==> src/rtl/cpu_pkg.sv <==
// Shared CPU front-end types: datapath widths, PC increment and the fetch-queue entry.
package cpu_pkg;
  localparam int XLEN   = 32;
  localparam int INST_W = 32;
  localparam logic [XLEN-1:0] PC_STEP = 32'd4;

  typedef struct packed {
    logic [XLEN-1:0]   pc;
    logic [INST_W-1:0] inst;
  } fq_entry_t;
endpackage

==> src/rtl/fetch_unit_if.sv <==
// Fetch-to-decode handshake: valid/ready plus the head instruction word, its address and address+4.
interface fetch_unit_if;
  import cpu_pkg::*;
  logic              id_valid;
  logic              id_ready;
  logic [INST_W-1:0] id_inst;
  logic [XLEN-1:0]   id_pc;
  logic [XLEN-1:0]   id_pc_plus4;

  modport master (output id_valid, id_inst, id_pc, id_pc_plus4, input id_ready);
  modport slave  (input id_valid, id_inst, id_pc, id_pc_plus4, output id_ready);
endinterface

==> src/rtl/fetch_unit_queue.sv <==
// Circular FIFO of fetched {pc, inst}; head is registered and reads as zero when empty.
// Flush has priority over push and pop; push and pop together leave the count unchanged.
module fetch_queue
  import cpu_pkg::*;
#(
  parameter int DEPTH = 2
) (
  input  logic                         i_clk,
  input  logic                         i_rst_n,
  input  logic                         i_flush,
  input  logic                         i_push,
  input  fq_entry_t                    i_push_dat,
  input  logic                         i_pop,
  output fq_entry_t                    o_head,
  output logic [$clog2(DEPTH+1)-1:0]   o_count
);
  localparam int PTR_W = (DEPTH > 1) ? $clog2(DEPTH) : 1;
  localparam int CNT_W = $clog2(DEPTH+1);

  fq_entry_t          r_mem [DEPTH];
  logic [PTR_W-1:0]   r_wr_ptr;
  logic [PTR_W-1:0]   r_rd_ptr;
  logic [CNT_W-1:0]   r_count;
  logic [PTR_W-1:0]   w_wr_nxt;
  logic [PTR_W-1:0]   w_rd_nxt;

  // Explicit wrap so non-power-of-two depths stay in range.
  assign w_wr_nxt = (r_wr_ptr == PTR_W'(DEPTH-1)) ? '0 : r_wr_ptr + PTR_W'(1);
  assign w_rd_nxt = (r_rd_ptr == PTR_W'(DEPTH-1)) ? '0 : r_rd_ptr + PTR_W'(1);

  always_ff @(posedge i_clk) begin
    if (i_push && !i_flush) begin
      r_mem[r_wr_ptr] <= i_push_dat;
    end
  end

  always_ff @(posedge i_clk) begin
    if (!i_rst_n || i_flush) begin
      r_wr_ptr <= '0;
      r_rd_ptr <= '0;
      r_count  <= '0;
    end else begin
      if (i_push) r_wr_ptr <= w_wr_nxt;
      if (i_pop)  r_rd_ptr <= w_rd_nxt;
      case ({i_push, i_pop})
        2'b10:   r_count <= r_count + CNT_W'(1);
        2'b01:   r_count <= r_count - CNT_W'(1);
        default: r_count <= r_count;
      endcase
    end
  end

  assign o_head  = (r_count != '0) ? r_mem[r_rd_ptr] : '0;
  assign o_count = r_count;
endmodule

==> src/rtl/fetch_unit.sv <==
// Fetch stage: PC register, instruction-memory request and a decoupling queue toward decode; one-cycle fetch-to-decode latency.
// Stalls when the queue is full and decode is not ready; redirect flushes the queue. Macro FETCH_MISALIGN_TRAP_EN enables the misaligned-redirect trap.
module fetch_unit
  import cpu_pkg::*;
#(
  parameter logic [XLEN-1:0] RESET_PC = 32'h0000_0000,
  parameter int              FQ_DEPTH = 2
) (
  input  logic              clk,
  input  logic              rst_n,
  output logic [XLEN-1:0]   imem_pc,
  input  logic [INST_W-1:0] imem_inst,
  input  logic              redirect_valid,
  input  logic [XLEN-1:0]   redirect_pc,
  output logic              fetch_misalign,
  fetch_unit_if.master      id_if
);
  localparam int CNT_W = $clog2(FQ_DEPTH+1);

  logic [XLEN-1:0]  r_pc;
  logic [XLEN-1:0]  w_redirect_tgt;
  logic             w_halted;
  logic             w_deq;
  logic             w_fire;
  logic             w_full;
  logic [CNT_W-1:0] w_count;
  fq_entry_t        w_push_dat;
  fq_entry_t        w_head;

`ifdef FETCH_MISALIGN_TRAP_EN
  logic r_halted;
  logic r_misalign;

  // Any redirect re-evaluates alignment, so an aligned target clears the trap.
  always_ff @(posedge clk) begin
    if (!rst_n) begin
      r_halted   <= 1'b0;
      r_misalign <= 1'b0;
    end else if (redirect_valid) begin
      r_halted   <= |redirect_pc[1:0];
      r_misalign <= |redirect_pc[1:0];
    end
  end

  assign w_redirect_tgt = redirect_pc;
  assign w_halted       = r_halted;
  assign fetch_misalign = r_misalign;
`else
  assign w_redirect_tgt = redirect_pc & ~32'h3;
  assign w_halted       = 1'b0;
  assign fetch_misalign = 1'b0;
`endif

  assign w_full = (w_count == CNT_W'(FQ_DEPTH));
  assign w_deq  = id_if.id_valid & id_if.id_ready;
  assign w_fire = rst_n & ~redirect_valid & ~w_halted & (~w_full | w_deq);

  always_ff @(posedge clk) begin
    if (!rst_n) begin
      r_pc <= RESET_PC;
    end else if (redirect_valid) begin
      r_pc <= w_redirect_tgt;
    end else if (w_fire) begin
      r_pc <= r_pc + PC_STEP;
    end
  end

  assign imem_pc         = r_pc;
  assign w_push_dat.pc   = r_pc;
  assign w_push_dat.inst = imem_inst;

  fetch_queue #(.DEPTH(FQ_DEPTH)) u_queue (
    .i_clk      (clk),
    .i_rst_n    (rst_n),
    .i_flush    (redirect_valid),
    .i_push     (w_fire),
    .i_push_dat (w_push_dat),
    .i_pop      (w_deq & ~redirect_valid),
    .o_head     (w_head),
    .o_count    (w_count)
  );

  assign id_if.id_valid    = (w_count != '0);
  assign id_if.id_inst     = w_head.inst;
  assign id_if.id_pc       = w_head.pc;
  assign id_if.id_pc_plus4 = id_if.id_valid ? w_head.pc + PC_STEP : '0;
endmodule

==> src/flat_wrapper.sv <==
// flat-port wrapper written by rule: the top's interface ports become plain ports
module fetch_unit_flat import cpu_pkg::*;
#(
  parameter logic [XLEN-1:0] RESET_PC = 32'h0000_0000,
  parameter int              FQ_DEPTH = 2
)
  (clk, rst_n, imem_pc, imem_inst, redirect_valid, redirect_pc, fetch_misalign, id_if_id_valid, id_if_id_inst, id_if_id_pc, id_if_id_pc_plus4, id_if_id_ready);
  fetch_unit_if id_if_i ();
  input  logic clk;
  input  logic rst_n;
  output logic [XLEN-1:0] imem_pc;
  input  logic [INST_W-1:0] imem_inst;
  input  logic redirect_valid;
  input  logic [XLEN-1:0] redirect_pc;
  output logic fetch_misalign;
  output wire logic [$bits(id_if_i.id_valid)-1:0] id_if_id_valid;
  output wire logic [$bits(id_if_i.id_inst)-1:0] id_if_id_inst;
  output wire logic [$bits(id_if_i.id_pc)-1:0] id_if_id_pc;
  output wire logic [$bits(id_if_i.id_pc_plus4)-1:0] id_if_id_pc_plus4;
  input wire logic [$bits(id_if_i.id_ready)-1:0] id_if_id_ready;
  assign id_if_id_valid = id_if_i.id_valid;
  assign id_if_id_inst = id_if_i.id_inst;
  assign id_if_id_pc = id_if_i.id_pc;
  assign id_if_id_pc_plus4 = id_if_i.id_pc_plus4;
  assign id_if_i.id_ready = id_if_id_ready;
  fetch_unit #(.RESET_PC(RESET_PC), .FQ_DEPTH(FQ_DEPTH)) u_core (.clk(clk), .rst_n(rst_n), .imem_pc(imem_pc), .imem_inst(imem_inst), .redirect_valid(redirect_valid), .redirect_pc(redirect_pc), .fetch_misalign(fetch_misalign), .id_if(id_if_i));
endmodule
==> config.mk <==
export PLATFORM = ihp-sg13g2
export DESIGN_NAME = fetch_unit_flat
export DESIGN_NICKNAME = d
export VERILOG_FILES = /design/src/rtl/cpu_pkg.sv /design/src/rtl/fetch_unit_if.sv /design/src/rtl/fetch_unit_queue.sv /design/src/rtl/fetch_unit.sv /design/src/flat_wrapper.sv
export SDC_FILE = /design/constraint.sdc
export NUM_CORES = 1
export LEC_CHECK = 0
export BUFFER_PORTS_ARGS = -buffer_cell sg13g2_buf_4
export CORE_ASPECT_RATIO = 0.6
export CORE_MARGIN = 20
export CORE_UTILIZATION = 28
export DETAILED_ROUTE_END_ITERATION = 8
export SLEW_MARGIN = 0
export SYNTH_ARGS = -nofsm -noshare
export SYNTH_HDL_FRONTEND = slang
export SYNTH_SLANG_ARGS = --single-unit
==> constraint.sdc <==
create_clock -name clk -period 1.9 [get_ports clk]
set_clock_uncertainty 0.2 [all_clocks]
set_input_delay 0.475 -clock clk [delete_from_list [all_inputs] [get_ports clk]]
set_output_delay 0.475 -clock clk [all_outputs]
set_load 0.01 [all_outputs]
# After elaboration in Yosys (flattened, before gate mapping)
# Memory sizes are Yosys's and may differ from the RTL's. A register that Yosys moved wholly into a read port is not among the register bits.
# Index checks and enable logic that the tools add are counted.
# Widths: inputs -> output; s select.
# totals
elab_cells	42
regBits	36
output_inout_bits	130
mem_count	1
ramBits	128
# op_classes
n_mux	11
n_reduce_logical	8
n_eq_ne	3
n_addsub	6
n_bitwise	8
# mem_list
name	depth	word_bits	read_ports	rd_clocked_by_memory_dff	write_ports	line_no	source
u_core.u_queue.r_mem	2	64	1	1	1	fetch_unit_queue.sv:20	fq_entry_t r_mem [DEPTH];
# op_table
op	count
$mux 32	3
$add 32x3->32 const B	2
$mux 64	1
$mux 1	6
$reduce_bool 2->1	3
$and 1x1->1	4
$eq 2x2->1 const B	2
$pmux 2 s2	1
$not 1->1	3
$add 1x1->1 const B	2
$add 2x1->2 const B	1
$eq 2x1->1 const B	1
$logic_not 1->1	2
$reduce_or 2->1	1
$sub 2x1->2 const B	1
$logic_and 1x1->1	1
$logic_or 1x1->1	1
$or 1x1->1	1

# Depth between registers and ports, before layout
# Gate-level depths: netlist (run 1).
# depth
word_depth	7
ltp_mapped	10
ltp_nobuf	6

# By module
# Synthesis (run 1) repeated with hierarchy kept, for this count alone.
# unflattened
hier_cells	875
hier_area_um2	16227.9
# by_module_without_submodules
mod	area_each_um2	seq_area_each_um2	instances	cells_per_inst
fetch_queue	11463.3	6515.5	1	509
fetch_unit	4764.6	1469.7	1	366

# Worst setup path after synthesis (run 1)
# Ideal clock, no wire load.
# synth_path
path_type	register -> output
from	register (tool-made name)
to	output port id_if_id_pc_plus4[31]
stages_incl_launch_ff	9
path_slack_ns	-0.154
t_arrival_ns	1.379
cell_sequence	dfrbpq_1 buf_16 buf_16 nand3b_1 a221oi_1 nand3_1 nor4_2 nand4_1 xnor2_1
# synth_rtl
element	line_no	source
end: declaration	flat_wrapper.sv:19	output wire logic [$bits(id_if_i.id_pc_plus4)-1:0] id_if_id_pc_plus4;

==> results of run 1 <==
[cell type report]
| class | count | share of cell area |
|---|---|---|
| clock buffer | 50 | 0.0943 |
| timing repair buffer | 415 | 0.234 |
| multi-input combinational | 556 | 0.287 |
| tie | 166 | 0.0509 |
| inverter | 13 | 0.00330 |
| sequential | 159 | 0.329 |
| clock inverter | 1 | 0.000230 |
[Yosys cell counts, types with 2 or more instances]
cell,instances
inv_1,13
nor4_2,4
xor2_1,23
buf_1,46
a21o_1,2
nand3_1,21
nand4_1,9
and3_1,3
a21oi_1,83
nor2b_1,7
and4_1,5
xnor2_1,29
nor3_1,13
buf_4,2
nand3b_1,7
mux2_1,127
nor2_1,22
nand2_1,87
a221oi_1,8
nand2b_1,57
buf_2,16
buf_8,5
or2_1,2
and2_1,10
a22oi_1,2
o21ai_1,32
buf_16,2
dfrbpq_1,159
[critical path, cell delays in order, from the launching register on]
cell	delay, ps
dfrbpq_2	220
buf_1	90
nand3b_1	140
a221oi_1	190
buf_2	140
nand3_1	80
buf_4	110
nor4_2	140
buf_2	140
nand4_1	120
xnor2_1	110
buf_4	120
[flip-flops by register name, indices dropped and copies added, names as in the netlist, named ones only]
register	count
u_core.u_queue.r_mem	124
u_core.u_queue.r_rd_ptr	1
u_core.u_queue.o_count	2
u_core.u_queue.r_wr_ptr	1
u_core.imem_pc	30
[metrics by stage]
stage / TNS [ps] / area (um^2) / util / setup WS (ps) / cells
global placement: -5180 / 20000 / 0.385 / -323 / 1287
detailed placement: -6000 / 20000 / 0.385 / -339 / 1287
finish: -16300 / 23600 / 0.455 / -668 / 1360
floorplan: -247 / 16300 / - / -92.1 / 965
CTS: -14910 / 23300 / 0.447 / -663 / 1355
global route: -23760 / 23600 / 0.455 / -854 / 1360
[layer usage]
layer,GRT usage,share of wire,vias up
Metal1,-,-,3805
Metal2,0.149,0.52,3171
Metal3,0.118,0.47,81
Metal4,0,0.0094,4
Metal5,0,0.0010,-
[path summary, 6_finish.rpt]
path / to / from / depth (start not counted) / slack (ps)
setup / recovery: id_if_id_pc_plus4[31] / flip-flop / 11 / -670
hold / removal: u_core.u_queue.r_mem[1][23]$_DFFE_PP_ / u_core.u_queue.r_mem[1][23]$_DFFE_PP_ / 1 / 110
hold reg to reg: u_core.u_queue.r_mem[1][23]$_DFFE_PP_ / u_core.u_queue.r_mem[1][23]$_DFFE_PP_ / 1 / 110
setup reg to reg: u_core.imem_pc[22]$_SDFFE_PN0P_ / u_core.imem_pc[8]$_SDFFE_PN0P_ / 8 / 200
[cell usage in the layout (no fill, tap or decap), drive strengths merged]
cell    synthesis  final
and3            3      3
tiehi           1    159
tielo           1      7
inv            13     14
a22oi           2      2
or2             2      2
nor3           13     13
and2           10     10
nor4            4      4
nand2b         57     57
a221oi          8      8
buf            71    465
and4            5      5
nand3b          7      7
dfrbpq        159    159
or4             1      1
a21oi          84     84
nor2b           7      7
nand2          87     87
nor2           23     23
mux2          127    127
xor2           23     23
o21ai          32     32
a21o            2      2
xnor2          29     29
nand3          21     21
nand4           9      9
[report_power, final]
part / switching (W) / internal, W
Combinational: 0.000508 / 0.000692
Sequential: 0.000185 / 0.00517
Clock: 0.00137 / 0.00374
Total: 0.00206 / 0.00960
[timing repair]
item,4_1_cts,5_1_grt
setup buffers,19,8
hold endpoints to repair,0,0
pin swaps,32,24
resized for setup,141,60
endpoints found under the setup margin,80,88
[cell families (layout without fill, tap and decap cells)]
group | after synthesis | count (layout) | synth area share
AND/OR/NAND/NOR | 249 | 249 | 0.146
buffers and inverters | 84 | 479 | 0.0523
multiplexers | 127 | 127 | 0.153
flip-flops | 159 | 159 | 0.517
other | 2 | 166 | 0.000963
AO/OA/AOI/OAI | 128 | 128 | 0.0810
XOR/XNOR | 52 | 52 | 0.0501
==> key figures, run 1 <==
CTS
  • Clock-pin slew on the worst setup and hold paths: 20 ps
  • Worst-case clock buffer depth: 3
  • CTS tree: built
  • CTS buffer count: 49
  • Clock sink count: 159
  • CTS root buffer: buf_16
  • # H-tree levels: 5
  • Clk Latency, worst-skew pair: 290 ps
  • Hold-fix buffers at CTS: 0

Synthesis
  • Post-synthesis instance area: 0.0151 mm^2
  • Synthesized area per cell: 18.8 um^2
  • Cell taking the most area after synthesis: dfrbpq_1
  • Synth Flop Type: dfrbpq_1
  • Post-synth cell types: 33
  • Seq/Total Area, Yosys: 0.517
  • Top cell type's share of synthesized area: 0.517
  • Area contributors post-synth: dfrbpq_1, mux2_1, a21oi_1
  • Mapped Cells: 801
  • Synth warnings: 1
  • Seq cells post-synth: 159

Die
  • Core Region: 0.0520 mm^2
  • Initial cell density of the core: 0.290
  • Die Y: 220 um
  • Row count: 46
  • # IOs: 198
  • Die X: 340 um
  • Tapcells: 0
  • Die area: 0.0746 mm^2

Timing
  • Unrepaired setup endpoints after global routing: yes
  • Worst-margin pin slew: 293 ps
  • Final Hold Viols: 0
  • Slew Viols, Final: 0
  • Setup ws final: -668 ps
  • Final setup viols: 60
  • Max-fanout violation count: 1
  • Minimum clock period: 2570 ps
  • Final hold slack: 113 ps
  • Max Fclk: 389 MHz
  • Final Cycle Share: 1.35
  • Rel. slew slack: 0.883

GRT
  • Global-route wire length before repair: 56300 um
  • Gr ovfl total: 0
  • Antenna violations before repair: 0
  • Vias in the first global route: 7755
  • Overall routing resource usage: 0.0661
  • Pin count of the biggest net entering global routing: 17

Routing
  • Routed via count: 7061
  • Detailed Route WL: 38000 um
  • Metal2 wire length: 19700 um
  • Vias per inst: 5.19
  • ANT nets after route: 0
  • DRT iter0 DRCs: 229
  • First-pass detailed-route iteration total: 4
  • DRC viols: 0
  • Routed wl Metal4: 357 um
  • Post-DR wirelength/cell: 27.9 um
  • Wire length on Metal3: 17900 um

Cells and area
  • Final net count: 1428
  • Seq. cell area: 0.00779 mm^2
  • Synthesis-to-layout area growth: 56.9%
  • Layout cell share with drive strength beyond 1: 0.298
  • Antenna cells: 0
  • Filler instances: 3019
  • Area of the multi-input gates: 0.00680 mm^2

Power
  • Leakage: 1990 nW
  • VDD IR max: 6.29 mV
  • P per Cell Area: 493 mW/mm^2
  • Design Power: 0.0117 W

Flow run
  • Max Cap Violations: 0

Placement
  • Placer Congestion: 0.574
  • Detailed placement HPWL: 29900 um
  • Port Buf Inserts: 188

Outcome
  • Failing checks: fanout limit, setup timing
  • Outcome: finished with violations

Worst setup path
  • Critical path class: flip-flop to primary output
  • CP endpoint kind: primary output
  • Critical Path RT: 1220 ps
  • Crit-path max FO: 4
  • WP data arrival: 1890 ps
  • CP startpoint kind: flip-flop

Hold path
  • Hold Crit Class: flip-flop to flip-flop
No activity file was read; power rests on OpenSTA's default activity.
==> run 2, diff against run 1 <==
ABC_AREA = 1   (was unset)
==> run 2 against run 1 <==
The flow still finishes with violations (fanout limit, setup timing). Sequential share of layout area shrank 1.2 points. First-iteration DRC count rose by 40%. Largest power group unchanged. Critical path type unchanged. Synthesized cell count is 26% higher. Final cell count grew 21%. Via count up 17%. Sequential power is essentially flat. Wire length up 6.9%. Design area up 3.9%.
==> key figures, run 2 <==
Outcome
  • Outcome: finished with violations (unchanged)
  • Failing checks: fanout limit, setup timing (unchanged)

Worst setup path
  • Slowest-stage cell, CP: dfrbpq_2 (unchanged)
  • WP data arrival: 2780 ps (was 1890 ps)
  • CP startpoint kind: flip-flop (unchanged)
  • Top cell by count, worst path: nand2_2
  • CP endpoint kind: primary output (unchanged)
  • Crit-path max FO: 5 (was 4)
  • Critical Path RT: 1220 ps (about the same)
  • Critical path class: flip-flop to primary output (unchanged)
  • RR Startpoint: u_core.imem_pc[4]$_SDFFE_PN0P_ (was u_core.imem_pc[8]$_SDFFE_PN0P_)
  • CP peak stage delay: 210 ps (was 220 ps)

Die
  • Row count: 46 (unchanged)
  • # IOs: 198 (unchanged)
  • Die X: 338 um (was 340 um)
  • Die area: 0.0740 mm^2 (was 0.0746 mm^2)
  • Initial cell density of the core: 0.289 (was 0.290)
  • Core Region: 0.0517 mm^2 (was 0.0520 mm^2)
  • Die Y: 219 um (was 220 um)
  • Tapcells: 0 (unchanged)

Routing
  • Routed via count: 8264 (was 7061)
  • Metal2 wire length: 20900 um (was 19700 um)
  • DRC viols: 0 (unchanged)
  • ANT nets after route: 0 (unchanged)
  • Vias per inst: 5.03 (was 5.19)
  • Post-DR wirelength/cell: 24.7 um (was 27.9 um)
  • Wire length on Metal3: 19000 um (was 17900 um)
  • DRT iter0 DRCs: 320 (was 229)
  • Detailed Route WL: 40600 um (was 38000 um)
  • Routed wl Metal4: 748 um (was 357 um)
  • First-pass detailed-route iteration total: 6 (was 4)

GRT
  • Metal4 Use GR: 0.000115 (was 0)
  • Metal2 usage: 0.156 (was 0.149)
  • Gr ovfl total: 0 (unchanged)
  • GRT Metal3 Usage: 0.126 (was 0.118)
  • Overall routing resource usage: 0.0699 (was 0.0661)
  • GRT busiest layer: Metal2 (unchanged)
  • Antenna violations before repair: 0 (unchanged)
  • Vias in the first global route: 8879 (was 7755)
  • Pin count of the biggest net entering global routing: 17 (unchanged)
  • Global-route wire length before repair: 60100 um (was 56300 um)

Cells and area
  • Final net count: 1709 (was 1428)
  • Final core occ: 0.475 (was 0.455)
  • Antenna cells: 0 (unchanged)
  • Max reg flops: 124 (unchanged)
  • Largest reg by FF count: u_core.u_queue.r_mem (unchanged)
  • Most common cell after layout, fill and taps aside: buf_1 (was buf_4)
  • Layout cell share with drive strength beyond 1: 0.274 (was 0.298)
  • Most frequent cells in the layout: buf_1, buf_4, tiehi (was buf_4, tiehi, dfrbpq_1)
  • Fin area: 0.0246 mm^2 (was 0.0236 mm^2)
  • Filler instances: 3046 (was 3019)
  • Synthesis-to-layout area growth: 64.6% (was 56.9%)

CTS
  • CTS tree: built (unchanged)
  • # H-tree levels: 5 (unchanged)
  • CTS buffer count: 49 (unchanged)
  • CTS root buffer: buf_16 (unchanged)
  • Worst-case clock buffer depth: 3 (unchanged)
  • Clk Latency, worst-skew pair: 290 ps (about the same)
  • Clock-pin slew on the worst setup and hold paths: 20 ps (about the same)
  • Clock sink count: 159 (unchanged)

Timing
  • Unrepaired setup endpoints after global routing: yes (unchanged)
  • Slew Viols, Final: 0 (unchanged)
  • Final hold slack: 85.1 ps (was 113 ps)
  • Rel. slew slack: 0.883 (about the same)
  • Worst-margin pin slew: 293 ps (about the same)
  • Max Fclk: 290 MHz (was 389 MHz)
  • Total negative slack: -36270 ps (was -16300 ps)
  • Setup ws final: -1550 ps (was -668 ps)
  • Final Hold Viols: 0 (unchanged)
  • Final Cycle Share: 1.82 (was 1.35)
  • Final setup viols: 62 (was 60)
  • Max-fanout violation count: 1 (unchanged)
  • Minimum clock period: 3450 ps (was 2570 ps)

Synthesis
  • Top cell type's share of synthesized area: 0.522 (was 0.517)
  • Synth Flop Type: dfrbpq_1 (unchanged)
  • Synthesized area per cell: 14.8 um^2 (was 18.8 um^2)
  • Cell taking the most area after synthesis: dfrbpq_1 (unchanged)
  • Seq cells post-synth: 159 (unchanged)
  • Mapped Cells: 1007 (was 801)
  • Post-synthesis instance area: 0.0149 mm^2 (was 0.0151 mm^2)
  • Synth warnings: 1 (unchanged)
  • Most frequent cells after synthesis: dfrbpq_1, a21oi_1, nand2_1, o21ai_1, inv_1 (was dfrbpq_1, mux2_1, nand2_1, a21oi_1, nand2b_1)
  • Post-synth cell types: 31 (was 33)
  • Seq/Total Area, Yosys: 0.522 (was 0.517)
  • Top-count cell post-synth: dfrbpq_1 (unchanged)
  • Area contributors post-synth: dfrbpq_1, a21oi_1, o21ai_1 (was dfrbpq_1, mux2_1, a21oi_1)

Power
  • Sequential cell fraction of total power: 0.465 (was 0.459)
  • Int Pwr: 0.00943 W (was 0.00960 W)
  • VDD IR max: 8.68 mV (was 6.29 mV)
  • Switch Pwr: 0.00209 W (was 0.00206 W)
  • Logic pwr share: 0.091 (was 0.103)
  • Leakage: 1910 nW (was 1990 nW)
  • Clk network pwr share: 0.444 (was 0.438)
  • Switching share of total power: 0.182 (was 0.176)
  • P per Cell Area: 469 mW/mm^2 (was 493 mW/mm^2)

Placement
  • Detailed placement HPWL: 31800 um (was 29900 um)
  • Placer Congestion: 0.534 (was 0.574)
  • Area post-placement: 0.0204 mm^2 (was 0.0200 mm^2)
  • Port Buf Inserts: 188 (unchanged)
  • Dpl ws: -1350 ps (was -339 ps)

Hold path
  • Worst hold path startpoint: u_core.u_queue.r_mem[0][15]$_DFFE_PP_ (was u_core.u_queue.r_mem[1][23]$_DFFE_PP_)
  • Hold Crit Class: flip-flop to flip-flop (unchanged)

Flow run
  • Max Cap Violations: 0 (unchanged)
## run 2: layer usage
metal   part of all wire  vias to the layer above
Metal2              0.51                     3655
Metal1                 -                     4484
Metal4             0.018                        2
Metal3              0.47                      123
Metal5           0.00096                        -
## run 2: logic make-up after synthesis
family | synth area share
XOR/XNOR | 0.0379
buffers and inverters | 0.0802
AND/OR/NAND/NOR | 0.170
other | 0.000972
multiplexers | 0.00243
flip-flops | 0.522
AO/OA/AOI/OAI | 0.187
## run 2: final timing paths
path / endpoint / slack, ps / cells past startpoint
hold reg to reg: u_core.u_queue.r_mem[0][15]$_DFFE_PP_ / 90 / 2
setup reg to reg: u_core.imem_pc[31]$_SDFFE_PN0P_ / -700 / 19
hold / removal: u_core.u_queue.r_mem[0][15]$_DFFE_PP_ / 90 / 2
setup / recovery: id_if_id_pc_plus4[31] / -1550 / 28
## run 2: power groups by stage
stage / logic, W / registers (W) / clock network (W)
floorplan: 0.000490 / 0.00533 / 0
global placement: 0.000916 / 0.00536 / 0
detailed placement: 0.000942 / 0.00538 / 0
CTS: 0.000969 / 0.00535 / 0.00519
global route: 0.00117 / 0.00539 / 0.00535
finish: 0.00104 / 0.00536 / 0.00512
## run 2: repair_timing
action / 4_1_cts / 5_1_grt
setup buffers: 55 / 57
gates resized for setup: 75 / 158
pin swaps: 8 / 42
endpoints found under the setup margin: 99 / 104
gates cloned: 0 / 0
hold buffers: 0 / 0
## run 2: final cells by class
class                   count  area, um^2  share of cell area
flip-flops and latches    159        7800               0.318
inverters                 122         689              0.0281
multi-input cells         655        6240               0.254
tie cells                 166        1200              0.0490
clock buffers              52        2240              0.0913
repair buffers            488        6380               0.260
clock inverters             1        5.44            0.000222
## run 2: worst max-delay path, delay by kind of cell (launching register included)
kind                   cells  cell delay [ps]
XOR/XNOR                   1               80
buffers and inverters      3              250
flip-flops                 1              210
AND/OR/NAND/NOR           24             1960
## run 2: stage by stage
stage               total power, W  instances
floorplan                  0.00582       1171
global placement           0.00628       1526
detailed placement         0.00632       1526
CTS                         0.0115       1631
global route                0.0119       1643
finish                      0.0115       1643
==> run 3, diff against run 2 <==
CTS_CLUSTER_DIAMETER = 150   (was unset)
clock period = 3.9 ns   (was 1.9 ns; I/O delays follow)
==> run 3 against run 2 <==
Sequential cell count did not move. Sequential share of layout area rose by 2.9 points. Wire length fell by 3.6%. Clock power fell by 52%. Utilization fell by 4.0 points. The run still ends with fanout limit, setup timing unresolved. Global-route usage barely moved. Register-to-register slack improved by 1300 ps. Die area did not move. Worst setup slack improved by 1200 ps. First-iteration DRC count fell by 5.3%.
==> key figures, run 3 (synthesized netlist as in run 2, its figures left out) <==
Outcome
  • Outcome: finished with violations (unchanged)
  • Failing checks: fanout limit, setup timing (unchanged)

Routing
  • Vias per inst: 5.18 (was 5.03)
  • Detailed Route WL: 39200 um (was 40600 um)
  • DRT iter0 DRCs: 303 (was 320)
  • Routed via count: 8193 (was 8264)
  • ANT nets after route: 0 (unchanged)
  • First-pass detailed-route iteration total: 4 (was 6)
  • Post-DR wirelength/cell: 24.7 um (about the same)
  • DRC viols: 0 (unchanged)

Timing
  • Worst-margin pin slew: 494 ps (was 293 ps)
  • Final Hold Viols: 0 (unchanged)
  • Slew Viols, Final: 0 (unchanged)
  • Minimum clock period: 4210 ps
  • Setup ws final: -305 ps (was -1550 ps)
  • Max-fanout violation count: 1 (unchanged)
  • Final Cycle Share: 1.08
  • Final hold slack: 86.1 ps (was 85.1 ps)
  • Final setup viols: 10 (was 62)
  • Max Fclk: 238 MHz
  • Rel. slew slack: 0.803 (was 0.883)
  • Unrepaired setup endpoints after global routing: yes (unchanged)
  • Total negative slack: -1200 ps (was -36270 ps)

Worst setup path
  • WP data arrival: 3030 ps (was 2780 ps)
  • Top cell by count, worst path: buf_1 (was nand2_2)
  • Slowest-stage cell, CP: dfrbpq_2 (unchanged)
  • Worst Path Buf+Inv: 26 (was 3)
  • Critical path class: flip-flop to primary output (unchanged)
  • Crit-path max FO: 5 (unchanged)
  • CP peak stage delay: 220 ps (was 210 ps)
  • Crit-path leading delay family: buffers and inverters (was simple AND/OR/NAND/NOR gates)
  • Critical Path RT: 2720 ps (was 1220 ps)
  • CP endpoint kind: primary output (unchanged)
  • CP startpoint kind: flip-flop (unchanged)

Power
  • VDD IR max: 3.85 mV (was 8.68 mV)
  • Design Power: 0.00553 W (was 0.0115 W)
  • P per Cell Area: 246 mW/mm^2 (was 469 mW/mm^2)
  • Leakage: 1990 nW (was 1910 nW)

GRT
  • GRT busiest layer: Metal2 (unchanged)
  • Pin count of the biggest net entering global routing: 17 (unchanged)
  • Gr ovfl total: 0 (unchanged)
  • Global-route wire length before repair: 59400 um (was 60100 um)
  • GRT Metal3 Usage: 0.120 (was 0.126)
  • Metal2 usage: 0.155 (was 0.156)
  • Vias in the first global route: 8765 (was 8879)
  • Antenna violations before repair: 0 (unchanged)
  • Overall routing resource usage: 0.0695 (was 0.0699)
  • Metal4 Use GR: 0.00590 (was 0.000115)

CTS
  • Hold-fix buffers at CTS: 0 (unchanged)
  • Worst-case clock buffer depth: 3 (unchanged)
  • Clock sink count: 159 (unchanged)
  • CTS root buffer: buf_16 (unchanged)
  • Clock-pin slew on the worst setup and hold paths: 20 ps (about the same)
  • CTS tree: built (unchanged)
  • # H-tree levels: 5 (unchanged)
  • CTS buffer count: 49 (unchanged)
  • Clk Latency, worst-skew pair: 290 ps (about the same)

Cells and area
  • Final core occ: 0.435 (was 0.475)
  • Layout cell share with drive strength beyond 1: 0.189 (was 0.274)
  • Most frequent cells in the layout: buf_1, buf_4, tiehi (unchanged)
  • Largest reg by FF count: u_core.u_queue.r_mem (unchanged)
  • Max reg flops: 124 (unchanged)
  • Final net count: 1652 (was 1709)
  • Most common cell after layout, fill and taps aside: buf_1 (unchanged)
  • Filler instances: 3165 (was 3046)
  • Synthesis-to-layout area growth: 50.7% (was 64.6%)
  • Antenna cells: 0 (unchanged)

Hold path
  • Hold Crit Class: flip-flop to flip-flop (unchanged)

Die
  • Row count: 46 (unchanged)
  • Die area: 0.0740 mm^2 (unchanged)
  • # IOs: 198 (unchanged)
  • Initial cell density of the core: 0.289 (unchanged)
  • Core Region: 0.0517 mm^2 (unchanged)
  • Tapcells: 0 (unchanged)
  • Die Y: 219 um (unchanged)
  • Die X: 338 um (unchanged)

Placement
  • Placer Congestion: 0.527 (was 0.534)
  • Detailed placement HPWL: 29200 um (was 31800 um)
  • Port Buf Inserts: 188 (unchanged)

Flow run
  • Max Cap Violations: 0 (unchanged)
-- run 3: cell type report --
class / instances / area [um^2] / area share
Clock buffer: 49 / 2220 / 0.0988
Clock inverter: 1 / 5.44 / 0.000242
Inverter: 122 / 673 / 0.0299
Multi-Input combinational cell: 655 / 5990 / 0.266
Sequential cell: 159 / 7790 / 0.346
Tie cell: 166 / 1200 / 0.0535
Timing Repair Buffer: 431 / 4610 / 0.205
-- run 3: final timing paths --
kind | start | cells past startpoint | endpoint | slack (ps)
worst max register to register | u_core.imem_pc[3]$_SDFFE_PN0P_ | 15 | u_core.imem_pc[29]$_SDFFE_PN0P_ | 560
worst min-delay path | u_core.u_queue.r_mem[0][2]$_DFFE_PP_ | 2 | u_core.u_queue.r_mem[0][2]$_DFFE_PP_ | 90
worst min register to register | u_core.u_queue.r_mem[0][2]$_DFFE_PP_ | 2 | u_core.u_queue.r_mem[0][2]$_DFFE_PP_ | 90
worst max-delay path | flip-flop | 35 | id_if_id_pc_plus4[9] | -310
-- run 3: routing by layer --
layer / vias to the layer above / wire, um
Metal3: 158 / 18300
Metal1: 4365 / -
Metal4: 2 / 1310
Metal5: - / 1
Metal2: 3668 / 19600
-- run 3: what timing repair did --
action | in CTS | in global routing
resized for setup | 16 | 18
pin swaps | 9 | 7
setup endpoints to repair | 9 | 17
setup buffers | 140 | 43
-- run 3: power breakdown --
group          total, W  internal [W]  switching [W]
Combinational  0.000437      0.000200       0.000236
Clock           0.00248       0.00182       0.000665
Sequential      0.00261       0.00252      0.0000921
-- run 3: tightest hold or removal path: stages, from the launching register on --
cell,delay [ps]
dfrbpq_1,170
nand2_1,40
o21ai_1,40
-- run 3: per-stage QoR --
step	cell area [um^2]	setup slack (ps)	cells
floorplan	16100	377	1171
global placement	19200	34.5	1408
detailed placement	19200	-41.8	1408
CTS	22500	-96.3	1595
global route	22500	-471	1583
finish	22500	-305	1583
